<file path="src/rtl/meat_cook_controller_if.sv">
// meat_cook_controller_if: control inputs and face-up colour/status outputs of one meat piece.
interface meat_cook_controller_if;
    logic       enable;
    logic       flip;
    logic       respawn;
    logic [8:0] colour_fat;
    logic [8:0] colour_muscle;
    logic [1:0] state;
    logic       cooked;
    logic       burnt;
    modport master (output enable, flip, respawn, input colour_fat, colour_muscle, state, cooked, burnt);
    modport slave (input enable, flip, respawn, output colour_fat, colour_muscle, state, cooked, burnt);
endinterface

</file>
<file path="src/rtl/meat_cook_controller.sv">
// meat_cook_controller: two-sided grill piece; the face-down side cooks on a prescaled tick, flip swaps sides.
// Optional FLIP_COOLDOWN_EN: an accepted flip locks out further flips for COOLDOWN_TICKS ticks.
module meat_cook_controller #(
    parameter int TICK_DIV       = 25000000,
    parameter int LEVEL_RARE     = 4,
    parameter int LEVEL_DONE     = 8,
    parameter int LEVEL_BURNT    = 12,
    parameter int COOLDOWN_TICKS = 2
) (
    input logic                   clk,
    input logic                   reset,
    meat_cook_controller_if.slave bus
);
    localparam int PW = $clog2(TICK_DIV);
    localparam logic [1:0] S_IDLE = 2'd0, S_COOK = 2'd1, S_BURNT = 2'd2;
    localparam logic [3:0] L_RARE = 4'(LEVEL_RARE), L_DONE = 4'(LEVEL_DONE), L_BURNT = 4'(LEVEL_BURNT);

    logic [1:0]    r_state, w_state_nxt;
    logic [3:0]    r_down, r_up, w_down_nxt, w_up_nxt, w_down_inc;
    logic [PW-1:0] r_pre, w_pre_nxt;
    logic          r_flip_q;
    logic          w_flip_pulse, w_run, w_tick, w_flip_ok;
    logic [8:0]    r_fat, r_muscle, w_fat_nxt, w_muscle_nxt;
    logic          r_cooked, r_burnt, w_cooked_nxt, w_burnt_nxt;

    assign w_flip_pulse = bus.flip & ~r_flip_q;
    assign w_run        = r_state == S_COOK && bus.enable;
    assign w_tick       = w_run && r_pre == PW'(TICK_DIV - 1);
    assign w_down_inc   = (w_tick && r_down < L_BURNT) ? r_down + 4'd1 : r_down;

`ifdef FLIP_COOLDOWN_EN
    localparam int CW = $clog2(COOLDOWN_TICKS + 2);
    logic [CW-1:0] r_cool, w_cool_nxt;
    assign w_flip_ok  = w_run && w_flip_pulse && r_cool == '0;
    assign w_cool_nxt = bus.respawn ? '0 :
                        w_flip_ok ? CW'(COOLDOWN_TICKS) :
                        (w_tick && r_cool != '0) ? r_cool - CW'(1) : r_cool;
    always_ff @(posedge clk or posedge reset) begin
        if (reset) r_cool <= '0;
        else       r_cool <= w_cool_nxt;
    end
`else
    assign w_flip_ok = w_run && w_flip_pulse;
`endif

    always_ff @(posedge clk or posedge reset) begin
        if (reset) begin
            r_state  <= S_IDLE;
            r_down   <= '0;
            r_up     <= '0;
            r_pre    <= '0;
            r_flip_q <= 1'b1;
        end else begin
            r_state  <= w_state_nxt;
            r_down   <= w_down_nxt;
            r_up     <= w_up_nxt;
            r_pre    <= w_pre_nxt;
            r_flip_q <= bus.flip;
        end
    end

    // The old up side is never burnt while cooking, so only the incremented down side can trigger the burn.
    always_comb begin
        w_state_nxt = r_state;
        w_pre_nxt   = r_pre;
        w_down_nxt  = r_down;
        w_up_nxt    = r_up;
        if (bus.respawn) begin
            w_state_nxt = S_IDLE;
            w_pre_nxt   = '0;
            w_down_nxt  = '0;
            w_up_nxt    = '0;
        end else if (r_state == S_IDLE) begin
            w_state_nxt = bus.enable ? S_COOK : S_IDLE;
        end else if (w_run) begin
            w_pre_nxt   = w_tick ? '0 : r_pre + PW'(1);
            w_down_nxt  = w_flip_ok ? r_up : w_down_inc;
            w_up_nxt    = w_flip_ok ? w_down_inc : r_up;
            w_state_nxt = w_down_inc == L_BURNT ? S_BURNT : S_COOK;
        end
    end

    always_comb begin
        w_burnt_nxt  = r_state == S_BURNT;
        w_cooked_nxt = !w_burnt_nxt && r_up >= L_DONE && r_down >= L_DONE;
        w_muscle_nxt = w_burnt_nxt ? 9'o000 : r_up >= L_DONE ? 9'o420 : r_up >= L_RARE ? 9'o500 : 9'o700;
        w_fat_nxt    = w_burnt_nxt ? 9'o111 : r_up >= L_DONE ? 9'o642 : r_up >= L_RARE ? 9'o664 : 9'o766;
    end

    always_ff @(posedge clk or posedge reset) begin
        if (reset) begin
            r_muscle <= 9'o700;
            r_fat    <= 9'o766;
            r_cooked <= 1'b0;
            r_burnt  <= 1'b0;
        end else begin
            r_muscle <= w_muscle_nxt;
            r_fat    <= w_fat_nxt;
            r_cooked <= w_cooked_nxt;
            r_burnt  <= w_burnt_nxt;
        end
    end

    assign bus.colour_muscle = r_muscle;
    assign bus.colour_fat    = r_fat;
    assign bus.state         = r_state;
    assign bus.cooked        = r_cooked;
    assign bus.burnt         = r_burnt;
endmodule
</file>
<file path="src/flat_wrapper.sv">
// flat-port wrapper written by rule: the top's interface ports become plain ports
module meat_cook_controller_flat 
#(
    parameter int TICK_DIV       = 25000000,
    parameter int LEVEL_RARE     = 4,
    parameter int LEVEL_DONE     = 8,
    parameter int LEVEL_BURNT    = 12,
    parameter int COOLDOWN_TICKS = 2
)
  (clk, reset, bus_enable, bus_flip, bus_respawn, bus_colour_fat, bus_colour_muscle, bus_state, bus_cooked, bus_burnt);
  meat_cook_controller_if bus_i ();
  input logic clk;
  input logic reset;
  input wire logic [$bits(bus_i.enable)-1:0] bus_enable;
  input wire logic [$bits(bus_i.flip)-1:0] bus_flip;
  input wire logic [$bits(bus_i.respawn)-1:0] bus_respawn;
  output wire logic [$bits(bus_i.colour_fat)-1:0] bus_colour_fat;
  output wire logic [$bits(bus_i.colour_muscle)-1:0] bus_colour_muscle;
  output wire logic [$bits(bus_i.state)-1:0] bus_state;
  output wire logic [$bits(bus_i.cooked)-1:0] bus_cooked;
  output wire logic [$bits(bus_i.burnt)-1:0] bus_burnt;
  assign bus_i.enable = bus_enable;
  assign bus_i.flip = bus_flip;
  assign bus_i.respawn = bus_respawn;
  assign bus_colour_fat = bus_i.colour_fat;
  assign bus_colour_muscle = bus_i.colour_muscle;
  assign bus_state = bus_i.state;
  assign bus_cooked = bus_i.cooked;
  assign bus_burnt = bus_i.burnt;
  meat_cook_controller #(.TICK_DIV(TICK_DIV), .LEVEL_RARE(LEVEL_RARE), .LEVEL_DONE(LEVEL_DONE), .LEVEL_BURNT(LEVEL_BURNT), .COOLDOWN_TICKS(COOLDOWN_TICKS)) u_core (.clk(clk), .reset(reset), .bus(bus_i));
endmodule
</file>
<file path="config.mk">
export PLATFORM = asap7
export DESIGN_NAME = meat_cook_controller_flat
export DESIGN_NICKNAME = d
export VERILOG_FILES = /design/src/rtl/meat_cook_controller_if.sv /design/src/rtl/meat_cook_controller.sv /design/src/flat_wrapper.sv
export SDC_FILE = /design/constraint.sdc
export NUM_CORES = 1
export LEC_CHECK = 0
export BUFFER_PORTS_ARGS = -buffer_cell BUFx2_ASAP7_75t_R
export CAP_MARGIN = 20
export CORE_UTILIZATION = 53
export CORNER = TC
export DETAILED_ROUTE_END_ITERATION = 6
export PLACE_DENSITY = 0.77
export SYNTH_ARGS = -nofsm -noshare
export SYNTH_HDL_FRONTEND = slang
export SYNTH_SLANG_ARGS = --single-unit
</file>
<file path="constraint.sdc">
# times in ps, capacitances in fF
create_clock -name clk -period 351 [get_ports clk]
set_input_delay 70.2 -clock clk [delete_from_list [all_inputs] [get_ports clk]]
set_output_delay 70.2 -clock clk [all_outputs]
set_load 5 [all_outputs]
</file>
==> results of run 1 <==
-- layout make-up --
class | count | share of cell area (%)
Sequential cell | 44 | 40.2
Multi-Input combinational cell | 152 | 37.8
Timing Repair Buffer | 45 | 8.90
Tie cell | 49 | 5.17
Tap cell | 58 | 4.08
Inverter | 21 | 2.25
Clock buffer | 5 | 0.879
Clock inverter | 3 | 0.668
-- stage by stage --
| step | worst slack [ps] | power (mW) |
|---|---|---|
| final | 8.44 | 0.191 |
| after global routing | 0.455 | 0.197 |
| after CTS | 0.454 | 0.192 |
| after detailed placement | 9.83 | 0.122 |
| after global placement | 14.3 | 0.121 |
| after floorplan | 7.86 | 0.118 |
-- routing by layer --
| metal | global-route usage [%] | wire, µm | vias up |
|---|---|---|---|
| M1 | - | - | 905 |
| M2 | 17.2 | 222 | 1275 |
| M3 | 15.3 | 294 | 124 |
| M4 | 2.07 | 58 | 16 |
| M5 | 2.16 | 15 | 0 |
| M6 | 0 | 0 | 0 |
| M7 | 0 | 0 | - |
-- cell usage after synthesis --
cell         instances
AO21x1               5
AND4x1               1
NOR2x1               9
AND2x2              18
OR2x2               11
AOI221x1             1
AO221x1              1
AOI21x1              3
AND2x4               1
OA21x2              10
OA211x2              7
TIELOx1              1
BUFx3                1
XOR2x2              10
AOI211x1             1
XNOR2x2              3
AO32x1               1
INVx1               21
OR5x1                4
OR4x1               13
OR3x1               18
OAI21x1              8
NAND2x1             13
OR3x2                1
TIEHIx1              1
NAND3x1              1
AND3x1              12
DFFASRHQNx1         44
BUFx2               19
-- power by group through the flow --
| stage | clock, mW | sequential, mW | combinational [mW] |
|---|---|---|---|
| 2_1_floorplan | 0 | 0.0944 | 0.0232 |
| 3_3_place_gp | 0 | 0.0950 | 0.0264 |
| 3_5_place_dp | 0 | 0.0951 | 0.0267 |
| 4_1_cts | 0.0733 | 0.0915 | 0.0267 |
| 5_1_grt | 0.0772 | 0.0916 | 0.0285 |
| 6_report | 0.0725 | 0.0915 | 0.0269 |
-- sequential cells by signal (all words and copies together), names as in the netlist --
name                      flops
u_core.r_flip_q               1
u_core.bus.cooked             1
u_core.r_up                   4
u_core.bus.colour_fat         5
u_core.r_pre                 25
u_core.r_down                 4
u_core.bus.colour_muscle      2
u_core.bus.state              2
-- logic make-up (layout without fill, tap and decap cells) --
logic type | count (synthesis) | after routing | synth area share [%]
AO/OA/AOI/OAI | 37 | 37 | 12.1
XOR/XNOR | 13 | 13 | 5.99
buffers and inverters | 41 | 74 | 6.86
flip-flops | 44 | 44 | 47.9
other | 2 | 49 | 0.251
AND/OR/NAND/NOR | 102 | 102 | 27.0
-- final timing paths --
check | start | end | slack, ps | cells after the start
max | u_core.r_pre[2] | u_core.r_pre[23] | 8 | 6
min | bus_flip | u_core.r_flip_q | 8 | 1
max reg2reg | u_core.r_pre[2] | u_core.r_pre[23] | 8 | 6
min reg2reg | u_core.bus.state[1] | u_core.bus.state[1] | 63 | 1
max in group asynchronous | reset | u_core.r_pre[17] | 219 | 3
min in group asynchronous | reset | u_core.r_pre[2] | 37 | 2
-- worst max-delay path, delay by kind of cell (launching register included) --
family,cells,cell delay [ps]
simple gates,5,220
flops,1,70
xor+xnor,1,36
==> results.yml, run 1 <==
timing:
  final_period_minus_worst_setup_slack_ps: 343
  hold_viol_final: 0
  rsz0062_at_grt: "false"
  worst_pin_slew_ps: 140
  finalCritPeriodShare_pct: 97.6
  max_clock_freq_ghz: 2.92
  report.final.setup_viol: 0
  setup-tns-final_ps: 0
  holdWs_ps: 8.22
  max_slew_margin_pct: 56.4
  final_max_slew_viol_count: 0
  final_skew_ps: 6.79
cells_and_area:
  layout.cells.most_common_list: "44 x DFFASRHQNx1, 44 x TIEHIx1, 26 x BUFx2, 23 x BUFx3, 20 x INVx1"
  antenna_cells_inserted: 0
  regArea_um2: 16.7
  finish.cell_count_without_fillers: 377
  share_of_cells_above_drive_strength_1_pct: 36.1
  fin_area_um2: 41.5
  multi_input_combinational_cell_area_um2: 15.7
  filler_cell_count: 369
  area_growth_pct: 19.0
  nNetsFinal: 323
  post-route-util_pct: 65.8
power:
  max-vdd-ir-drop_mv: 1.55
  p_switching_mw: 0.0737
  cell_area_power_density_nw_per_um2: 4610
  power_leakage_nw: 32.6
  sw_share_pct: 38.6
  cell_internal_pwr_mw: 0.117
  power.clock.fraction_pct: 38.0
  p_seq_share_pct: 47.9
  power.combinational.fraction_pct: 14.1
floorplan:
  die_h_um: 10.1
  area_of_the_die_um2: 102
  floorplan.initialDensity_pct: 55.3
  core.rowCount: 29
  floorplan.core_area_um2: 63.0
  num_io_pins: 27
  die_width_um: 10.1
routing:
  detail_route.iter0.violations: 64
  drt-vias-per-instance: 6.15
  vias: 2320
  detail_route.wirelength_um: 590
  detail_route.first_pass.iterations: 4
  drt.antenna.violating_nets: 0
  detail_route.drc_violations: 0
  routed_len_inst_um: 1.56
cts:
  post-cts-setup-buffer-count: 0
  cts_resized: 0
  cts_buffers: 5
  ctsHtreeMaxLevel: 2
  tritoncts_clock_tree: "done"
  cts.root.buffer_cell: "BUFx2"
  numClockSinks: 44
  clk_transition_reported_paths_ps: 45
  cts_max_path_buffers: 2
  postCtsHoldBufs: 0
  clkLatencyLatePin_ps: 58
worst_setup_path:
  cp_slowest_stage_delay_ps: 70
  critical_path.most_common_cell: "OR4x1"
  highest_fanout_seen_on_the_critical_path: 7
  critPathRequiredTime_ps: 394
  timing_worst_setup_path_type: "reg2reg"
  slowest_stage: "DFFASRHQNx1"
  worst-endpoint-arrival_ps: 385
  critPathCaptureType: "flip-flop"
  timing.critical_path.cells: "OR4x1, OR3x2, OR4x1, OR5x1, XOR2x2, AND2x4"
  critical_path.startpoint_type: "flip-flop"
grt:
  globalRouteOverflowTotal: 0
  grt_start_max_net_pins: 30
  grt_use_total_pct: 7.52
  first_global_vias: 2123
  grt_first_pass_wirelength_um: 976
synthesis:
  post_synth_instance_area_um2: 34.8
  yosys_warnings: 1
  post_synthesis_cell_count: 239
  synthDominantAreaCellType: "DFFASRHQNx1"
  ys_ff_latch: 44
  synth.avg_cell_area_um2: 0.146
  synth_cell_types: 29
  synth.top_cell.area_share_pct: 47.9
  synth_seq_area_share_pct: 47.9
  post_synth_main_area_contributors: "DFFASRHQNx1 48%, XOR2x2 4.6%, AND2x2 4.5%"
placed_design:
  hpwl_um: 447
  dpl.cell_count: 367
  gp_routability_congestion: 0.552
  place.port_buffers: 21
  postPlaceCellArea_um2: 40.6
min_path:
  worst_hold_path_type: "in2reg"
flow_run:
  drv.max_cap_violation_count: 0
status:
  status: "completed"
Power figures use the tool's default switching activity.
==> run 2, diff against run 1 <==
--- a/config.mk
+++ b/config.mk
@@ -11,6 +11,7 @@
 export CORNER = TC
 export DETAILED_ROUTE_END_ITERATION = 6
 export PLACE_DENSITY = 0.77
+export REMOVE_ABC_BUFFERS = 1
 export SYNTH_ARGS = -nofsm -noshare
 export SYNTH_HDL_FRONTEND = slang
 export SYNTH_SLANG_ARGS = --single-unit
==> run 2 against run 1 <==
Compared with the run above: sequential power is essentially flat; critical path depth did not move; register-to-register slack got worse by 4 ps; worst hold slack better by 0.94 ps; flip-flop and latch count stayed put; via count unchanged; count of clock-buffer cells in the layout unchanged; maximum frequency down 1.0%; first-iteration DRC count is 48% lower; die area unchanged; setup slack worse by 3.6 ps.
==> results.yml, run 2 (synthesis gave the netlist of run 1 again) <==
flow_run:
  drv.max_cap_violation_count: 0
status:
  status: "completed"
timing:
  finalCritPeriodShare_pct: 98.6
  worst_pin_slew_ps: 118
  holdWs_ps: 9.15
  rsz0062_at_grt: "false"
  final_period_minus_worst_setup_slack_ps: 346
  setup_ws_ps: 4.84
  setup-tns-final_ps: 0
  final_max_slew_viol_count: 0
  report.final.setup_viol: 0
  max_slew_margin_pct: 63.3
  hold_viol_final: 0
  final_skew_ps: 6.33
  max_clock_freq_ghz: 2.89
worst_setup_path:
  slowest_stage: "DFFASRHQNx1"
  cp_slowest_stage_delay_ps: 77
  critPathCaptureType: "flip-flop"
  timing_worst_setup_path_type: "reg2reg"
  critical_path.most_common_cell: "OR5x1"
  highest_fanout_seen_on_the_critical_path: 7
  timing.critical_path.cells: "OR5x1, OR3x2, OR4x1, OR5x1, XOR2x2, AND2x4"
  critPathRequiredTime_ps: 394
  critical_path.startpoint_type: "flip-flop"
  worst-endpoint-arrival_ps: 389
cells_and_area:
  post-route-util_pct: 65.4
  regArea_um2: 16.7
  area_growth_pct: 18.4
  share_of_cells_above_drive_strength_1_pct: 36.0
  finish.cell_count_without_fillers: 375
  number_of_flip_flops_under_the_largest_register_name: 25
  filler_cell_count: 368
  fin_area_um2: 41.2
  nNetsFinal: 321
  layout.cells.most_common_list: "44 x DFFASRHQNx1, 44 x TIEHIx1, 26 x BUFx2, 22 x BUFx3, 20 x INVx1"
  regMostFlops: "u_core.r_pre"
  multi_input_combinational_cell_area_um2: 15.7
  antenna_cells_inserted: 0
floorplan:
  floorplan.initialDensity_pct: 55.3
  num_io_pins: 27
  area_of_the_die_um2: 102
  core.rowCount: 29
  die_width_um: 10.1
  die_h_um: 10.1
  floorplan.core_area_um2: 63.0
placed_design:
  dpl_worst_slack_ps: 13.7
  postPlaceCellArea_um2: 40.6
  dpl.cell_count: 367
  gp_routability_congestion: 0.523
  place.port_buffers: 21
  hpwl_um: 441
power:
  cell_area_power_density_nw_per_um2: 4600
  p_total_mw: 0.190
  max-vdd-ir-drop_mv: 1.60
  power_leakage_nw: 32.0
grt:
  grt_start_max_net_pins: 25
  first_global_vias: 2134
  grt_use_total_pct: 7.36
  grt_first_pass_wirelength_um: 960
  globalRouteOverflowTotal: 0
routing:
  drt-vias-per-instance: 6.19
  detail_route.wirelength_um: 570
  detail_route.iter0.violations: 33
  detail_route.drc_violations: 0
  vias: 2320
  routed_len_inst_um: 1.52
  detail_route.first_pass.iterations: 3
  drt.antenna.violating_nets: 0
min_path:
  worst_hold_path_type: "in2reg"
cts:
  cts.root.buffer_cell: "BUFx2"
  clk_transition_reported_paths_ps: 42
  tritoncts_clock_tree: "done"
  ctsHtreeMaxLevel: 2
  post-cts-setup-buffer-count: 0
  clkLatencyLatePin_ps: 57
  postCtsHoldBufs: 0
  numClockSinks: 44
  cts_max_path_buffers: 2
  cts_resized: 0
  cts_buffers: 5
==> run 2: cell types whose count changed in the layout (fill, tap and decap cells not counted), sizes merged <==
cell | previous run | this run
BUF | 50 | 48
==> run 2: final timing paths <==
path,slack [ps],endpoint,start,depth (start not counted)
max,5,u_core.r_pre[23],u_core.r_pre[7],6
min,9,u_core.r_flip_q,bus_flip,1
max reg2reg,5,u_core.r_pre[23],u_core.r_pre[7],6
min reg2reg,62,u_core.bus.state[1],u_core.bus.state[1],1
max in group asynchronous,227,u_core.r_pre[5],reset,3
min in group asynchronous,30,u_core.bus.colour_muscle[4],reset,2
==> run 2: critical path: cells and delay by family (launching register included) <==
family        cells  cell delay (ps)
xor+xnor          1               36
flops             1               77
simple gates      5              218
==> run 2: metal layers <==
| layer | part of all wire (%) | vias to the layer above | routed length [µm] | global-route usage (%) |
|---|---|---|---|---|
| M5 | 2.8 | 0 | 16 | 2.45 |
| M3 | 50 | 122 | 283 | 14.8 |
| M6 | 0 | 0 | 0 | 0 |
| M7 | 0 | - | 0 | 0 |
| M2 | 38 | 1279 | 217 | 16.7 |
| M1 | - | 901 | - | - |
| M4 | 9.1 | 18 | 52 | 2.11 |
==> run 2: layout make-up <==
type / instances / share of cell area [%]
clock buffer: 5 / 0.884
clock inverter: 3 / 0.672
inverter: 21 / 2.26
multi-input combinational: 152 / 38.0
sequential: 44 / 40.5
tap: 58 / 4.10
tie: 49 / 5.20
timing repair buffer: 43 / 8.38
==> run 2: power by group <==
part	switching (mW)	leakage (nW)	internal, mW	total [mW]
clock network	0.0518	0.674	0.0196	0.0714
registers	0.00197	6.60	0.0894	0.0914
logic	0.0187	24.7	0.00828	0.0270
total	0.0725	32.0	0.117	0.190
==> run 3, diff against run 2 <==
--- a/config.mk
+++ b/config.mk
@@ -7,7 +7,7 @@
 export LEC_CHECK = 0
 export BUFFER_PORTS_ARGS = -buffer_cell BUFx2_ASAP7_75t_R
 export CAP_MARGIN = 20
-export CORE_UTILIZATION = 53
+export CORE_UTILIZATION = 55
 export CORNER = TC
 export DETAILED_ROUTE_END_ITERATION = 6
 export PLACE_DENSITY = 0.77
==> constraint.sdc (replaced) <==
# times in ps, capacitances in fF
create_clock -name clk -period 355 [get_ports clk]
set_input_delay 71 -clock clk [delete_from_list [all_inputs] [get_ports clk]]
set_output_delay 71 -clock clk [all_outputs]
set_load 5 [all_outputs]
==> run 3 against run 2 <==
Compared with the run above: sequential share of layout area down 0.20 points; setup slack better by 2.0 ps; final cell count up 0.27%.
==> results.yml, run 3 (synthesis gave the netlist of run 1 again) <==
cells_and_area:
  finish.cell_count_without_fillers: 376
  nNetsFinal: 322
  regMostFlops: "u_core.r_pre"
  layout.cells.most_common_list: "44 x DFFASRHQNx1, 44 x TIEHIx1, 26 x BUFx2, 22 x BUFx3, 20 x INVx1"
  area_growth_pct: 19.0
  antenna_cells_inserted: 0
  share_of_cells_above_drive_strength_1_pct: 35.8
  number_of_flip_flops_under_the_largest_register_name: 25
cts:
  tritoncts_clock_tree: "done"
  cts_buffers: 5
  cts.root.buffer_cell: "BUFx2"
  clk_transition_reported_paths_ps: 42
  ctsHtreeMaxLevel: 2
  cts_max_path_buffers: 2
  postCtsHoldBufs: 0
  clkLatencyLatePin_ps: 57
  numClockSinks: 44
floorplan:
  die_h_um: 9.96
  core.rowCount: 29
  floorplan.core_area_um2: 61.7
  floorplan.initialDensity_pct: 56.4
  area_of_the_die_um2: 99.2
  die_width_um: 9.96
  num_io_pins: 27
timing:
  worst_pin_slew_ps: 163
  final_period_minus_worst_setup_slack_ps: 348
  max_clock_freq_ghz: 2.87
  final_max_slew_viol_count: 0
  hold_viol_final: 0
  report.final.setup_viol: 0
  final_skew_ps: 6.55
  max_slew_margin_pct: 49.1
  finalCritPeriodShare_pct: 98.1
  setup-tns-final_ps: 0
  holdWs_ps: 10.1
placed_design:
  hpwl_um: 420
  dpl.cell_count: 366
  place.port_buffers: 21
  gp_routability_congestion: 0.518
routing:
  top_layer_used: "M5"
  vias: 2342
  drt-vias-per-instance: 6.23
  routed_len_inst_um: 1.52
  detail_route.iter0.violations: 71
  wl_m2_um: 216
  length_of_routed_m4_wiring_um: 48
  drt.antenna.violating_nets: 0
  detail_route.drc_violations: 0
  m3WireLength_um: 292
  detail_route.wirelength_um: 571
  detail_route.first_pass.iterations: 3
status:
  status: "completed"
worst_setup_path:
  timing.critical_path.cells: "OR4x1, OR3x2, OR4x1, OR5x1, XOR2x2, AND2x4"
  slowest_stage: "DFFASRHQNx1"
  critical_path.most_common_cell: "OR4x1"
  critical_path.startpoint_type: "flip-flop"
  highest_fanout_seen_on_the_critical_path: 7
  cp_slowest_stage_delay_ps: 73
  timing_worst_setup_path_type: "reg2reg"
  worst-endpoint-arrival_ps: 387
  critPathCaptureType: "flip-flop"
  critPathRequiredTime_ps: 394
grt:
  globalRouteOverflowTotal: 0
  grt_first_pass_wirelength_um: 944
  first_global_vias: 2147
  grt_start_max_net_pins: 36
  grt_use_total_pct: 7.38
min_path:
  worst_hold_path_type: "in2reg"
power:
  cell_area_power_density_nw_per_um2: 4660
  max-vdd-ir-drop_mv: 1.57
  power_leakage_nw: 32.5
  p_total_mw: 0.193
flow_run:
  drv.max_cap_violation_count: 0
run 3: cell types whose count changed in the layout (fill, tap and decap cells not counted):
cell	previous run	this run
BUFx6f	0	1
BUFx8	0	1
INVx5	2	1
OR4x1	12	13
OR4x2	1	0
run 3: final cells by class:
type                    instances  area, µm²
fillers                       330       20.3
flip-flops and latches         44       16.7
multi-input cells             152       15.7
repair buffers                 44       3.60
tie cells                      49       2.14
well taps                      58       1.69
inverters                      21      0.933
clock buffers                   6      0.539
clock inverters                 2      0.175
run 3: worst paths after layout:
kind                                startpoint                   to  slack, ps  cells past startpoint
setup reg to reg               u_core.r_pre[3]     u_core.r_pre[23]          7                      6
setup / recovery               u_core.r_pre[3]     u_core.r_pre[23]          7                      6
min in group asynchronous                reset    u_core.bus.cooked         44                      2
max in group asynchronous                reset     u_core.r_pre[17]        218                      3
hold reg to reg            u_core.bus.state[1]  u_core.bus.state[1]         64                      1
hold / removal                        bus_flip      u_core.r_flip_q         10                      1
run 3: timing repair:
action | CTS | global route
endpoints found under the hold margin | 0 | 0
endpoints found under the setup margin | 0 | 1
gates resized for setup | 0 | 0
setup buffers | 0 | 2
run 3: through the flow:
step / setup WS [ps] / utilization, % / cell area, µm²
finish: 6.83 / 67.1 / 41.4
global route: -0.965 / 67.1 / 41.4
CTS: 4.43 / 66.8 / 41.3
detailed placement: 15.2 / 65.7 / 40.5
global placement: 18.2 / 65.7 / 40.5
floorplan: 6.68 / - / 35.4
run 3: metal layers:
| metal | track usage [%] | vias to the layer above |
|---|---|---|
| M1 | - | 903 |
| M2 | 16.5 | 1303 |
| M3 | 15.2 | 122 |
| M4 | 2.03 | 14 |
| M5 | 2.16 | 0 |
| M6 | 0 | 0 |
| M7 | 0 | - |
run 3: power by group:
part / total, mW / switching, mW / internal (mW)
clock network: 0.0760 / 0.0491 / 0.0268
logic: 0.0266 / 0.0184 / 0.00816
registers: 0.0903 / 0.00190 / 0.0884
total: 0.193 / 0.0694 / 0.123
run 3: worst max-delay path, delay by kind of cell (launching register included):
family	cells	cell delay (ps)
and+or+nand+nor	5	221
DFF	1	73
xor gates and xnor gates	1	36
